`config.mk`:
```
export PLATFORM = asap7
export DESIGN_NAME = exec_sequencer
export DESIGN_NICKNAME = d
export VERILOG_FILES = /design/src/rtl/exec_sequencer.sv
export SDC_FILE = /design/constraint.sdc
export NUM_CORES = 1
export LEC_CHECK = 0
export CORE_ASPECT_RATIO = 1.2
export CORE_MARGIN = 2
export CORE_UTILIZATION = 58
export CORNER = TC
export CTS_CLUSTER_DIAMETER = 5
export DETAILED_ROUTE_END_ITERATION = 8
export DONT_BUFFER_PORTS = 1
export PLACE_DENSITY = 0.79
export SYNTH_ARGS = -nofsm -noshare
export SYNTH_HDL_FRONTEND = slang
export SYNTH_SLANG_ARGS = --single-unit
```
`constraint.sdc`:
```
# times in ps, capacitances in fF
create_clock -name clk -period 380 [get_ports clk]
set_clock_uncertainty 10 [all_clocks]
set_input_delay 19 -clock clk [delete_from_list [all_inputs] [get_ports clk]]
set_output_delay 19 -clock clk [all_outputs]
set_load 10 [all_outputs]
```
`src/rtl/exec_sequencer.sv`:
```
// Single-issue instruction sequencer driving an 8x8 register file with 1-cycle reads.
// Walks each instruction through READ -> EXEC -> WB and runs an 8-bit ALU on the operands.
module exec_sequencer #(
  parameter int DATA_W  = 8,
  parameter int RADDR_W = 3
) (
  input  logic               clk,
  input  logic               rst,
  input  logic               in_valid,
  output logic               in_ready,
  input  logic [15:0]        in_instr,
  output logic [RADDR_W-1:0] rd0_addr,
  output logic [RADDR_W-1:0] rd1_addr,
  input  logic [DATA_W-1:0]  rf_out0,
  input  logic [DATA_W-1:0]  rf_out1,
  output logic [RADDR_W-1:0] wr_addr,
  output logic               wr_en,
  output logic [DATA_W-1:0]  wr_data,
  output logic               flag_z,
  output logic               flag_c,
  output logic               done,
  output logic               illegal
);

  typedef enum logic [1:0] {IDLE, READ, EXEC, WB} state_t;

  typedef struct packed {
    logic [DATA_W-1:0] res;
    logic              c;
    logic              flag_upd;
    logic              wr;
    logic              ill;
  } alu_t;

  state_t             state, state_nxt;
  logic               accept;
  logic [3:0]         op_p0;
  logic [RADDR_W-1:0] rd_p0;
  logic [7:0]         imm_p0;
  alu_t               alu_p1;

  function automatic alu_t alu(input logic [3:0] op, input logic [DATA_W-1:0] a,
                               input logic [DATA_W-1:0] b, input logic [7:0] imm);
    alu_t          r;
    logic [DATA_W:0] ext;
    r   = '0;
    ext = '0;
    case (op)
      4'h0: ;
      4'h1: begin
        ext = {1'b0, a} + {1'b0, b};
        r.res = ext[DATA_W-1:0]; r.c = ext[DATA_W]; r.flag_upd = 1'b1; r.wr = 1'b1;
      end
      4'h2: begin
        // Borrow lands in the extension bit when A < B
        ext = {1'b0, a} - {1'b0, b};
        r.res = ext[DATA_W-1:0]; r.c = ext[DATA_W]; r.flag_upd = 1'b1; r.wr = 1'b1;
      end
      4'h3: begin r.res = a & b; r.flag_upd = 1'b1; r.wr = 1'b1; end
      4'h4: begin r.res = a | b; r.flag_upd = 1'b1; r.wr = 1'b1; end
      4'h5: begin r.res = a ^ b; r.flag_upd = 1'b1; r.wr = 1'b1; end
      4'h6: begin r.res = DATA_W'(imm); r.wr = 1'b1; end
      4'h7: begin r.res = a; r.wr = 1'b1; end
      4'h8: begin
        r.res = {a[DATA_W-2:0], 1'b0}; r.c = a[DATA_W-1]; r.flag_upd = 1'b1; r.wr = 1'b1;
      end
      4'h9: begin
        r.res = {1'b0, a[DATA_W-1:1]}; r.c = a[0]; r.flag_upd = 1'b1; r.wr = 1'b1;
      end
      default: r.ill = 1'b1;
    endcase
    return r;
  endfunction

  always_ff @(posedge clk) begin
    if (rst) state <= IDLE;
    else     state <= state_nxt;
  end

  always_comb begin
    state_nxt = state;
    in_ready  = 1'b0;
    case (state)
      IDLE: begin
        in_ready = 1'b1;
        if (in_valid) state_nxt = READ;
      end
      READ: state_nxt = EXEC;
      EXEC: state_nxt = WB;
      WB: begin
        in_ready  = 1'b1;
        state_nxt = in_valid ? READ : IDLE;
      end
      default: state_nxt = IDLE;
    endcase
  end

  assign accept = in_valid & in_ready;

  // Stage p0: latch instruction fields on accept; read addresses hold through EXEC
  always_ff @(posedge clk) begin
    if (accept) begin
      op_p0  <= in_instr[15:12];
      rd_p0  <= in_instr[11:9];
      imm_p0 <= in_instr[7:0];
    end
  end

  always_ff @(posedge clk) begin
    if (rst) begin
      rd0_addr <= '0;
      rd1_addr <= '0;
    end else if (accept) begin
      rd0_addr <= in_instr[8:6];
      rd1_addr <= in_instr[5:3];
    end
  end

  // Stage p1: operands arrive in EXEC; result and flags registered into WB
  assign alu_p1 = alu(op_p0, rf_out0, rf_out1, imm_p0);

  always_ff @(posedge clk) begin
    if (rst) begin
      wr_en   <= 1'b0;
      done    <= 1'b0;
      illegal <= 1'b0;
      flag_z  <= 1'b0;
      flag_c  <= 1'b0;
      wr_addr <= '0;
      wr_data <= '0;
    end else begin
      wr_en   <= 1'b0;
      done    <= 1'b0;
      illegal <= 1'b0;
      if (state == EXEC) begin
        wr_en   <= alu_p1.wr;
        done    <= 1'b1;
        illegal <= alu_p1.ill;
        wr_addr <= rd_p0;
        wr_data <= alu_p1.res;
        if (alu_p1.flag_upd) begin
          flag_z <= (alu_p1.res == '0);
          flag_c <= alu_p1.c;
        end
      end
    end
  end

endmodule

```
* Word-level counts from Yosys, hierarchy flattened
Index checks and enable logic that the tools add are counted. W data, S select, Z words.
Operators by class: multiplexer cells 10, eq/ne operators 13, reductions and logical operators 9, bitwise operators 5, $add $sub $neg 2
Operator list (number):
- $pmux W8 S9 | 1
- $eq A4 B3 Y1 const B | 4
- $reduce_or A10 Y1 | 1
- $add A8 B8 Y9 | 1
- $reduce_or A9 Y1 | 1
- $sub A8 B8 Y9 | 1
- $and A8 B8 Y8 | 1
- $eq A4 B2 Y1 const B | 2
- $eq A4 B4 Y1 const B | 2
- $logic_not A8 Y1 | 1
- $or A8 B8 Y8 | 1
- $pmux W2 S4 | 1
- $xor A8 B8 Y8 | 1
- $reduce_or A7 Y1 | 1
- $mux W1 | 6
- $eq A2 B2 Y1 const B | 2
- $eq A4 B1 Y1 const B | 1
- $logic_not A4 Y1 | 1
- $pmux W1 S4 | 1
- $reduce_or A2 Y1 | 2
- $eq A2 B1 Y1 const B | 1
- $logic_not A2 Y1 | 1
- $mux W2 | 1
- $ne A2 B2 Y1 const B | 1
- 3 further kinds | 3
Word-level totals: register bits after elaboration 39, word-level logic and storage cells 52, input port bits 35, output and inout port bits 23

* Depth between registers and ports, before layout
Gate-level depths: netlist (run 1).
word-level depth 4, depth in mapped cells 12, gate-level depth less buffers 11

* Least setup slack after synthesis (run 1)
Ideal clock, no wire load.
path kind in2reg, start point input rf_out0[0], end point register flag_z, path slack -10.0 ps, stages on the path 12, data arrival time 360.2 ps, buffers on the path 1, required time 350.2 ps, path through BUFx2 > AND2x2 > FAx1 > INVx1 > FAx1 > NOR2x1 > AO32x1 > AO222x2 > NOR3x1 > AND4x1 > AND5x1 > AO31x2
Between the ends: cells in the longest elaborated chain, start to end 3, elaborated cells between the ends (all ways) 7, classes of those cells add/sub: 2; mux: 1; bitwise: 3; reduce/logical: 1
RTL lines:
- start: declaration | RTL line 14 | input logic [DATA_W-1:0] rf_out0,
- $sub A8 B8 Y9 (tied with other cells) | RTL line 56 | ext = {1'b0, a} - {1'b0, b};
- $pmux W8 S9 (*) | RTL line 48 | case (op)
- $logic_not A8 Y1 (*) | RTL line 142 | flag_z <= (alu_p1.res == '0);
- end signal: assignment | RTL line 142
- end: declaration | RTL line 19 | output logic flag_z,
Every way passes the cells marked *; elsewhere a longest branch is shown, timed or not. A chain may end at the register's enable or synchronous reset.

* Worst setup path after layout (run 1)
start point register op_p0[1], end point register flag_z
Between the ends: cells in the longest elaborated chain, start to end 4, elaborated cells between the ends (all ways) 14, classes of those cells eq/ne: 9; mux: 2; reduce/logical: 3
RTL lines:
- start: declaration | RTL line 37 | logic [3:0] op_p0;
- start signal: assignment | RTL line 103 | op_p0 <= in_instr[15:12];
- branches (longest 4 deep; another with $pmux W8 S9)
Parallel ways; which one is timed is not known.

==> impl_results.md, run 1 <==
- Port Buffers: 0
- Dpl ws: 9.30 ps
- Data arrival, critical path: 383 ps
- Max stage delay cell, worst path: DFFHQNx1
- Cells along the critical path: BUFx6f > XNOR2x2 > AO22x1 > AND3x1 > OR4x1 > AOI21x1 > AND5x1 > AO31x2
- Synth area leader: DFFHQNx1
- Hold Fails Final Rpt: 0
- Critical path fanouts, max: 11
- Max clock buf depth: 2
- Synth Cell Area: 44.1 µm²
- I/O pin total: 58
- Top FF cell, synth: DFFHQNx1
- Worst Hold Class: input pin to flip-flop
- Count of final setup violators: 0
- Area fraction of the dominant cell type after synthesis: 0.258
- Synth top area cells: DFFHQNx1, INVx1, OA211x2, AO21x1, XNOR2x2
- DRC: 0
- RR Startpoint: op_p0[1]
- Synth Instances: 363
- H-tree depth: 2
- WL/cell: approximately 2.2 µm
- Placer Congestion: 0.571
- Largest net degree at the start of global routing: 16
- Leak: 0.0404 µW
- DPL Wire Length: 778 µm
- Least-Margin Pin Slew: 142 ps
- Area of the core: 72.4 µm²
- Avg Cell Area, Syn: 0.122 µm²
- Post-synthesis sequential area ratio: 0.258
- Status: finished clean
- Final max-slew violation count: 0
- DRT Pass-1 Iters: 2
- Drt initial violations: 97
- CTS tree: done
- Nets: 450
- Syn-to-layout area delta: 12.3%
- Starting Density: 0.610
- Max Freq: roughly 2900 MHz
- Flops & latches, synth: 39
- Final ANT Viol Nets: 0
- Clk root buf: BUFx2
- Tcrit/Tclk final: 0.921
- DR vias/cell: between 7 and 8
- Startpoint Class: flip-flop
- Grt ovf: 0
- First-pass GRT wire length: 1630 µm
- Maximum VDD drop: 3.48 mV
- Worst Path Required: ~410 ps
- Origin of the worst setup path: op_p0[1]
- Synth cell types: 42
- Die footprint: 162 µm²
- Vias: 3558
- FFs w/ async S/R, synth: 0
- Ant diodes: 0
- Share of post-route cells with drive strength above 1: 0.409
- Vias in the first global route: 3257
- Die H: around 14 µm
- Maxcap violations: 0
- Worst-Skew Late Latency: 56 ps
- Clock-pin slew on the worst setup and hold paths: 43 ps
- Critical path class: flip-flop to flip-flop
- Die X-Extent: between 10 and 15 µm
- Synth warn: 1
- TritonCTS Sinks: 39
- TNS Setup: 0 ps
- Period minus WS final: 350 ps
- Number of gates resized after cts: 0
- Final WL: 1050 µm
- Rows: 34
- Cts bufs inserted: 5
- Slowest stage delay, CP: 84 ps
- Setup WS post-layout: around 30 ps
- Origin of the worst min-delay path: rst
- Pwr dens: between 9000 and 10000 nW/µm²
- All-Layer GR Usage: 0.0782
- RSZ-0062 raised after global routing: false
- CP endpoint kind: flip-flop
- Rel. slew slack: 0.556
- Syn_nets: 401
registers in the layout, indices dropped and copies added, names as in the netlist, 2 cells and up:
name / cells
rd0_addr: 3
imm_p0: 8
wr_data: 8
state: 2
wr_addr: 3
op_p0: 4
rd_p0: 3
rd1_addr: 3
synthesized netlist by cell type, drive strengths merged, types with 4 or more instances:
library cell	instances
NOR2	15
MAJ	7
INV	51
AND3	17
XNOR2	13
AND2	17
AND4	12
XOR2	4
AOI22	9
NAND2	23
DFFHQN	39
AOI211	7
AOI21	9
OA211	19
AOI221	4
OR3	9
BUF	29
OR2	6
OA21	12
AO21	25
AO22	5
OR4	6
worst paths after layout:
path | endpoint | slack (ps) | depth (start not counted)
min reg2reg | imm_p0[7] | 42 | 1
max | flag_z | 30 | 8
max reg2reg | flag_z | 30 | 8
min | state[1] | 0.7 | 3
worst max-delay path: cells and delay by family (launching register included):
kind | cells | cell delay, ps
AND/OR/NAND/NOR | 3 | 102
flip-flops | 1 | 84
AO/OA/AOI/OAI | 3 | 69
XOR/XNOR | 1 | 40
buffers and inverters | 1 | 33
cell usage in the layout (no fill, tap or decap), types with 3 or more instances in the layout:
cell type,Yosys,routed
AND2x2,17,16
AND3x1,17,17
AND4x1,10,10
AND5x1,3,3
AO21x1,25,25
AO22x1,5,5
AOI211x1,7,7
AOI21x1,9,9
AOI221x1,4,4
AOI22x1,9,9
BUFx2,20,66
BUFx3,2,9
DFFHQNx1,39,39
FAx1,3,3
INVx1,51,51
MAJx2,7,7
NAND2x1,23,23
NOR2x1,15,15
OA211x2,19,19
OA21x2,12,12
OAI21x1,3,3
OAI22x1,3,3
OR2x2,6,6
OR3x1,9,9
OR4x1,4,4
XNOR2x2,13,13
XOR2x2,4,4
cell families after synthesis:
group	after synthesis	synth area share
and+or+nand+nor	110	0.230
xor gates and xnor gates	17	0.0618
AOI/OAI and AO/OA	107	0.304
buffers and inverters	80	0.113
adders and majority gates	10	0.0347
DFF	39	0.258
power breakdown:
group / total, µW / leakage (µW) / internal [µW] / switching (µW)
Combinational: 248 / 0.0308 / 108 / 140
Clock: 71.1 / 0.000853 / 27.3 / 43.8
Sequential: 167 / 0.00880 / 153 / 14.1
area by class of cell:
cell class,count,area [µm²]
Clock buffer,6,0.569
Multi-Input combinational cell,244,27.9
Clock inverter,2,0.175
Fill cell,366,22.8
Tap cell,68,1.98
Timing Repair Buffer,71,5.38
Sequential cell,39,11.4
Inverter,51,2.23
metrics by stage:
step	util	total power, µW	std cells	area (µm²)	hold slack [ps]
global placement	0.613	392	412	44.4	6.58
CTS	0.685	482	481	49.6	0.229
floorplan	-	386	363	44.3	17.2
finish	0.685	487	481	49.6	0.706
detailed placement	0.613	394	412	44.4	6.35
global route	0.685	500	481	49.6	0.508
per-layer routing:
metal / GRT usage / vias up / wire [µm]
M7: 0 / - / 0
M6: 0 / 0 / 0
M5: 0.0180 / 0 / 39
M4: 0.0329 / 36 / 122
M3: 0.173 / 245 / 541
M2: 0.153 / 1917 / 345
M1: - / 1360 / -
repair_timing:
action / in CTS / in global routing
endpoints found under the hold margin: 29 / 0
setup buffers: 0 / 0
hold buffers: 61 / 0
No activity file was read; power rests on OpenSTA's default activity.
==> run 2, diff against run 1 <==
- GPL_TIMING_DRIVEN: default -> 0
==> impl_results.md, run 2 (same netlist as run 1, synthesis figures left out) <==
- Area of the multi-input gates: 27.9 µm² (unchanged)
- Reg2Reg Depth: 7 (was 8)
- Clock Power Share: 0.141 (was 0.146)
- Most frequent cells in the layout: BUFx2, INVx1, DFFHQNx1 (unchanged)
- Critical path fanouts, max: 7 (was 11)
- TritonCTS Sinks: 39 (unchanged)
- Final WL: 1040 µm (was 1050 µm)
- CP endpoint kind: flip-flop (unchanged)
- P_sw: 204 µW (was 198 µW)
- DPL Wire Length: 786 µm (was 778 µm)
- Maxcap violations: 0 (unchanged)
- Fillers: 391 (was 366)
- Worst R2R End: flag_z (unchanged)
- DR vias/cell: 7.20 (was 7.40)
- Cells along the critical path: NAND2x1 > OR3x1 > OA211x2 > AND4x1 > AND4x1 > AND5x1 > AO31x2 (was BUFx6f > XNOR2x2 > AO22x1 > AND3x1 > OR4x1 > AOI21x1 > AND5x1 > AO31x2)
- Grt ovf: 0 (unchanged)
- Worst Hold Class: input pin to flip-flop (unchanged)
- Die H: 13.6 µm (unchanged)
- Period minus WS final: 357 ps (was 350 ps)
- R2r setup slk: 23 ps (was 30 ps)
- Buffers and inverters on the worst path: 0 (was 1)
- Status: finished clean (unchanged)
- DRC: 0 (unchanged)
- Worst Path Required: 413 ps (about the same)
- Die footprint: 162 µm² (unchanged)
- Critical path class: flip-flop to flip-flop (unchanged)
- Largest net degree at the start of global routing: 14 (was 16)
- Hold Path End: imm_p0[0] (was state[1])
- Gate power share: 0.526 (was 0.510)
- Max Freq: 2800 MHz (was 2860 MHz)
- Placer Congestion: 0.583 (was 0.571)
- Starting Density: 0.610 (unchanged)
- WL/cell: 2.08 µm (was 2.18 µm)
- Tcrit/Tclk final: 0.940 (was 0.921)
- Data arrival, critical path: 391 ps (was 383 ps)
- Leak: 0.0427 µW (was 0.0404 µW)
- Cts bufs inserted: 5 (unchanged)
- Cell mode on critical path: AND4x1
- FF/Latch Area: 11.4 µm² (unchanged)
- Vias in the first global route: 3396 (was 3257)
- Part of the power in registers: 0.333 (was 0.344)
- Clk root buf: BUFx2 (unchanged)
- H-tree depth: 2 (unchanged)
- Maximum VDD drop: 2.65 mV (was 3.48 mV)
- Hold Fails Final Rpt: 0 (unchanged)
- RSZ-0062 raised after global routing: false (unchanged)
- First-pass GRT wire length: 1650 µm (was 1630 µm)
- Max clock buf depth: 2 (unchanged)
- Hold_ws: 3.21 ps (was 0.706 ps)
- Least-Margin Pin Slew: 107 ps (was 142 ps)
- Ant diodes: 0 (unchanged)
- Max stage delay cell, worst path: DFFHQNx1 (unchanged)
- Hold path cells: 4 (was 3)
- Startpoint Class: flip-flop (unchanged)
- Final ANT Viol Nets: 0 (unchanged)
- Power Internal: 295 µW (was 289 µW)
- Largest regs: imm_p0 x8, wr_data x8, op_p0 x4 (unchanged)
- Commonest non-fill, non-tap cell in the layout: BUFx2 (unchanged)
- Nets: 466 (was 450)
- Syn-to-layout area delta: 16.0% (was 12.3%)
- Vias: 3576 (was 3558)
- DRT Pass-1 Iters: 4 (was 2)
- RR Startpoint: op_p0[3] (was op_p0[1])
- Pwr dens: 9750 nW/µm² (was 9820 nW/µm²)
- I/O pin total: 58 (unchanged)
- Final max-slew violation count: 0 (unchanged)
- Port Buffers: 0 (unchanged)
- Count of final setup violators: 0 (unchanged)
- Area of the core: 72.4 µm² (unchanged)
- Rel. slew slack: 0.665 (was 0.556)
- Slowest stage delay, CP: 79 ps (was 84 ps)
- Drt initial violations: 71 (was 97)
- Clock-pin slew on the worst setup and hold paths: 38 ps (was 43 ps)
- Worst-Skew Late Latency: 57 ps (was 56 ps)
- Post-Route Utilization: 0.707 (was 0.685)
- Origin of the worst min-delay path: in_instr[0] (was rst)
- Rows: 34 (unchanged)
- All-Layer GR Usage: 0.0783 (was 0.0782)
- Sw Share: 0.409 (was 0.407)
- Die X-Extent: 12.0 µm (unchanged)
- Share of post-route cells with drive strength above 1: 0.431 (was 0.409)
- CTS tree: done (unchanged)
- CP top delay family: simple AND/OR/NAND/NOR gates (unchanged)
==> run 2: cell types whose count changed in the layout (fill, tap and decap cells not counted), sizes merged <==
cell,before,now
BUF,77,93
==> run 2: power groups by stage <==
stage / Clock, µW / Sequential (µW) / Combinational (µW)
final: 70.3 / 166 / 262
after global routing: 74.2 / 168 / 272
after CTS: 69.7 / 166 / 260
after detailed placement: 0 / 172 / 238
after global placement: 0 / 171 / 236
after floorplan: 0 / 170 / 215
==> run 2: layout make-up <==
cell class	instances	share of cell area
Buffer	29	0.0544
Clock buffer	6	0.0111
Clock inverter	2	0.00342
Inverter	51	0.0436
Multi-Input combinational cell	244	0.544
Sequential cell	39	0.222
Tap cell	68	0.0387
Timing Repair Buffer	58	0.0826
==> run 2: how the worst max path moves through the flow <==
stage	startpoint	to	slack [ps]	cells past startpoint
global route	op_p0[3]	flag_z	20	7
floorplan	rf_out0[0]	flag_z	3	12
detailed placement	rf_out0[0]	flag_z	-17	12
global placement	rf_out0[0]	flag_z	-18	12
CTS	op_p0[3]	flag_z	28	7
finish	op_p0[3]	flag_z	23	7
==> run 2: worst reg2reg max path, delay by kind of cell, from the launching register on <==
family,cells,stage delay (ps)
flip-flops,1,79
AND/OR/NAND/NOR,5,197
AO/OA/AOI/OAI,2,60
==> run 2: stage by stage <==
step	setup TNS (ps)	setup WS (ps)	cells	power [µW]	area, µm²
after floorplan	0	3.28	363	386	44.3
after global placement	-18.1	-18.1	431	408	46.2
after detailed placement	-16.9	-16.9	431	410	46.2
after CTS	0	27.7	497	496	51.2
after global routing	0	20.0	497	514	51.2
final	0	22.8	497	499	51.2
==> run 2: timing repair <==
item	in CTS	in global routing
hold buffers	58	0
setup buffers	0	0
hold endpoints to repair	29	0
resized for setup	0	0
==> run 2: per-layer routing <==
metal / track usage / wire, µm / vias to the layer above / part of all wire
M7: 0 / 0 / - / 0
M6: 0 / 0 / 0 / 0
M5: 0.0218 / 53 / 0 / 0.051
M4: 0.0306 / 105 / 53 / 0.10
M3: 0.174 / 534 / 228 / 0.52
M2: 0.150 / 341 / 1903 / 0.33
M1: - / - / 1392 / -
==> run 3, diff against run 2 <==
--- a/config.mk
+++ b/config.mk
@@ -7,5 +7,6 @@
 export LEC_CHECK = 0
+export BUFFER_PORTS_ARGS = -buffer_cell BUFx2_ASAP7_75t_R
 export CORE_ASPECT_RATIO = 1.2
 export CORE_MARGIN = 2
-export CORE_UTILIZATION = 58
+export CORE_UTILIZATION = 52
 export CORNER = TC
@@ -13,4 +14,4 @@
 export DETAILED_ROUTE_END_ITERATION = 8
-export DONT_BUFFER_PORTS = 1
 export GPL_TIMING_DRIVEN = 0
+export HOLD_SLACK_MARGIN = 10.0
 export PLACE_DENSITY = 0.79
==> constraint.sdc (replaced) <==
# times in ps, capacitances in fF
create_clock -name clk -period 380 [get_ports clk]
set_clock_uncertainty 10 [all_clocks]
set_input_delay 0 -clock clk [delete_from_list [all_inputs] [get_ports clk]]
set_output_delay 0 -clock clk [all_outputs]
set_load 10 [all_outputs]
==> impl_results.md, run 3 (same netlist as run 1, synthesis figures left out) <==
- Critical path fanouts, max: 7 (unchanged)
- Leak: 0.0480 µW (was 0.0427 µW)
- Rel. slew slack: 0.785 (was 0.665)
- First-pass GRT wire length: 1700 µm (was 1650 µm)
- Final Cell Area: 55.8 µm² (was 51.2 µm²)
- RSZ-0062 raised after global routing: false (unchanged)
- Port Buffers: 48 (was 0)
- Final max-slew violation count: 0 (unchanged)
- Max clock buf depth: 2 (unchanged)
- Die X-Extent: 12.4 µm (was 12.0 µm)
- Tcrit/Tclk final: 0.966 (was 0.940)
- Vias in the first global route: 3614 (was 3396)
- Placer Congestion: 0.597 (was 0.583)
- Area of the core: 80.8 µm² (was 72.4 µm²)
- Commonest non-fill, non-tap cell in the layout: BUFx2 (unchanged)
- CP endpoint kind: flip-flop (unchanged)
- Startpoint Class: flip-flop (unchanged)
- Vias: 3782 (was 3576)
- Final ANT Viol Nets: 0 (unchanged)
- Final WL: 1050 µm (was 1040 µm)
- Dpl ws: -17.1 ps (was -16.9 ps)
- Worst Path Required: 414 ps (was 413 ps)
- TritonCTS Sinks: 39 (unchanged)
- Hold Fails Final Rpt: 0 (unchanged)
- Least-Margin Pin Slew: 68.8 ps (was 107 ps)
- Data arrival, critical path: 401 ps (was 391 ps)
- Area of the multi-input gates: 27.8 µm² (was 27.9 µm²)
- Cts bufs inserted: 5 (unchanged)
- Largest regs: imm_p0 x8, wr_data x8, op_p0 x4 (unchanged)
- Wire length on M2: 361 µm (was 341 µm)
- I/O pin total: 58 (unchanged)
- Placed insts: 483 (was 431)
- Rows: 36 (was 34)
- Routed wl M4: 91 µm (was 105 µm)
- WL/cell: 1.88 µm (was 2.08 µm)
- Pwr dens: 9560 nW/µm² (was 9750 nW/µm²)
- Postcts setup bufs: 0 (unchanged)
- Ant diodes: 0 (unchanged)
- Clock-pin slew on the worst setup and hold paths: 40 ps (was 38 ps)
- Drt initial violations: 109 (was 71)
- Count of final setup violators: 0 (unchanged)
- Hold_ws: 12.1 ps (was 3.21 ps)
- DPL Wire Length: 789 µm (was 786 µm)
- Post-DP Area: 49.7 µm² (was 46.2 µm²)
- M3 wire length: 545 µm (was 534 µm)
- Worst Hold Class: input pin to flip-flop (unchanged)
- CTS tree: done (unchanged)
- Critical path class: flip-flop to flip-flop (unchanged)
- Starting Density: 0.546 (was 0.610)
- DRC: 0 (unchanged)
- Largest net degree at the start of global routing: 13 (was 14)
- Post-Layout Cell Count: 559 (was 497)
- DRT Pass-1 Iters: 6 (was 4)
- Fillers: 426 (was 391)
- Max Freq: 2720 MHz (was 2800 MHz)
- Status: finished clean (unchanged)
- Pwr Total: 533 µW (was 499 µW)
- Syn-to-layout area delta: 26.4% (was 16.0%)
- DR vias/cell: 6.77 (was 7.20)
- Maximum VDD drop: 3.17 mV (was 2.65 mV)
- Share of post-route cells with drive strength above 1: 0.499 (was 0.431)
- Most frequent cells in the layout: BUFx2, INVx1, DFFHQNx1 (unchanged)
- H-tree depth: 2 (unchanged)
- Grt ovf: 0 (unchanged)
- Maxcap violations: 0 (unchanged)
- Die H: 14.1 µm (was 13.6 µm)
- FF/Latch Area: 11.4 µm² (unchanged)
- Die footprint: 175 µm² (was 162 µm²)
- Setup WS post-layout: 13.0 ps (was 22.8 ps)
- Clk root buf: BUFx2 (unchanged)
- All-Layer GR Usage: 0.0730 (was 0.0783)
- Nets: 524 (was 466)
- Worst-Skew Late Latency: 55 ps (was 57 ps)
- Period minus WS final: 367 ps (was 357 ps)
==> run 3: final timing paths <==
path	depth (start not counted)	slack, ps	from	to
max	8	13	op_p0[3]	flag_z
max reg2reg	8	13	op_p0[3]	flag_z
min reg2reg	1	48	wr_data[4]	wr_data[4]
min	6	12	in_instr[11]	rd_p0[2]
==> run 3: worst max-delay path: stages (launching register included) <==
cell      delay (ps)
DFFHQNx1          77
NAND2x1           36
OR3x1             45
OA211x2           37
AND4x1            38
AND4x1            33
AND5x1            43
AO31x2            22
BUFx2             17
==> run 3: layer usage <==
layer,vias to the layer above,part of all wire,global-route usage
M7,-,0,0
M6,0,0,0
M5,0,0.050,0.0250
M4,48,0.087,0.0251
M3,218,0.52,0.160
M2,2008,0.34,0.142
M1,1508,-,-
==> run 3: area by class of cell <==
cell class | count | area share
repair buffers | 116 | 0.152
flip-flops and latches | 39 | 0.204
inverters | 51 | 0.0400
well taps | 72 | 0.0376
clock buffers | 8 | 0.0193
plain buffers | 29 | 0.0491
multi-input cells | 244 | 0.498
==> run 3: where the power goes <==
group / leakage, µW / internal (µW) / switching [µW] / total [µW]
combinational: 0.0378 / 122 / 151 / 273
sequential: 0.00880 / 153 / 13.3 / 167
clock: 0.00143 / 53.0 / 40.8 / 93.8
==> run 3: through the flow <==
stage	utilization	setup TNS, ps
2_1_floorplan	-	0
3_3_place_gp	0.615	-17.7
3_5_place_dp	0.615	-17.1
4_1_cts	0.689	0
5_1_grt	0.690	0
6_report	0.690	0
==> run 3: repair_timing <==
item,4_1_cts,5_1_grt
endpoints found under the hold margin,31,1
hold buffers,67,1
resized for setup,0,0
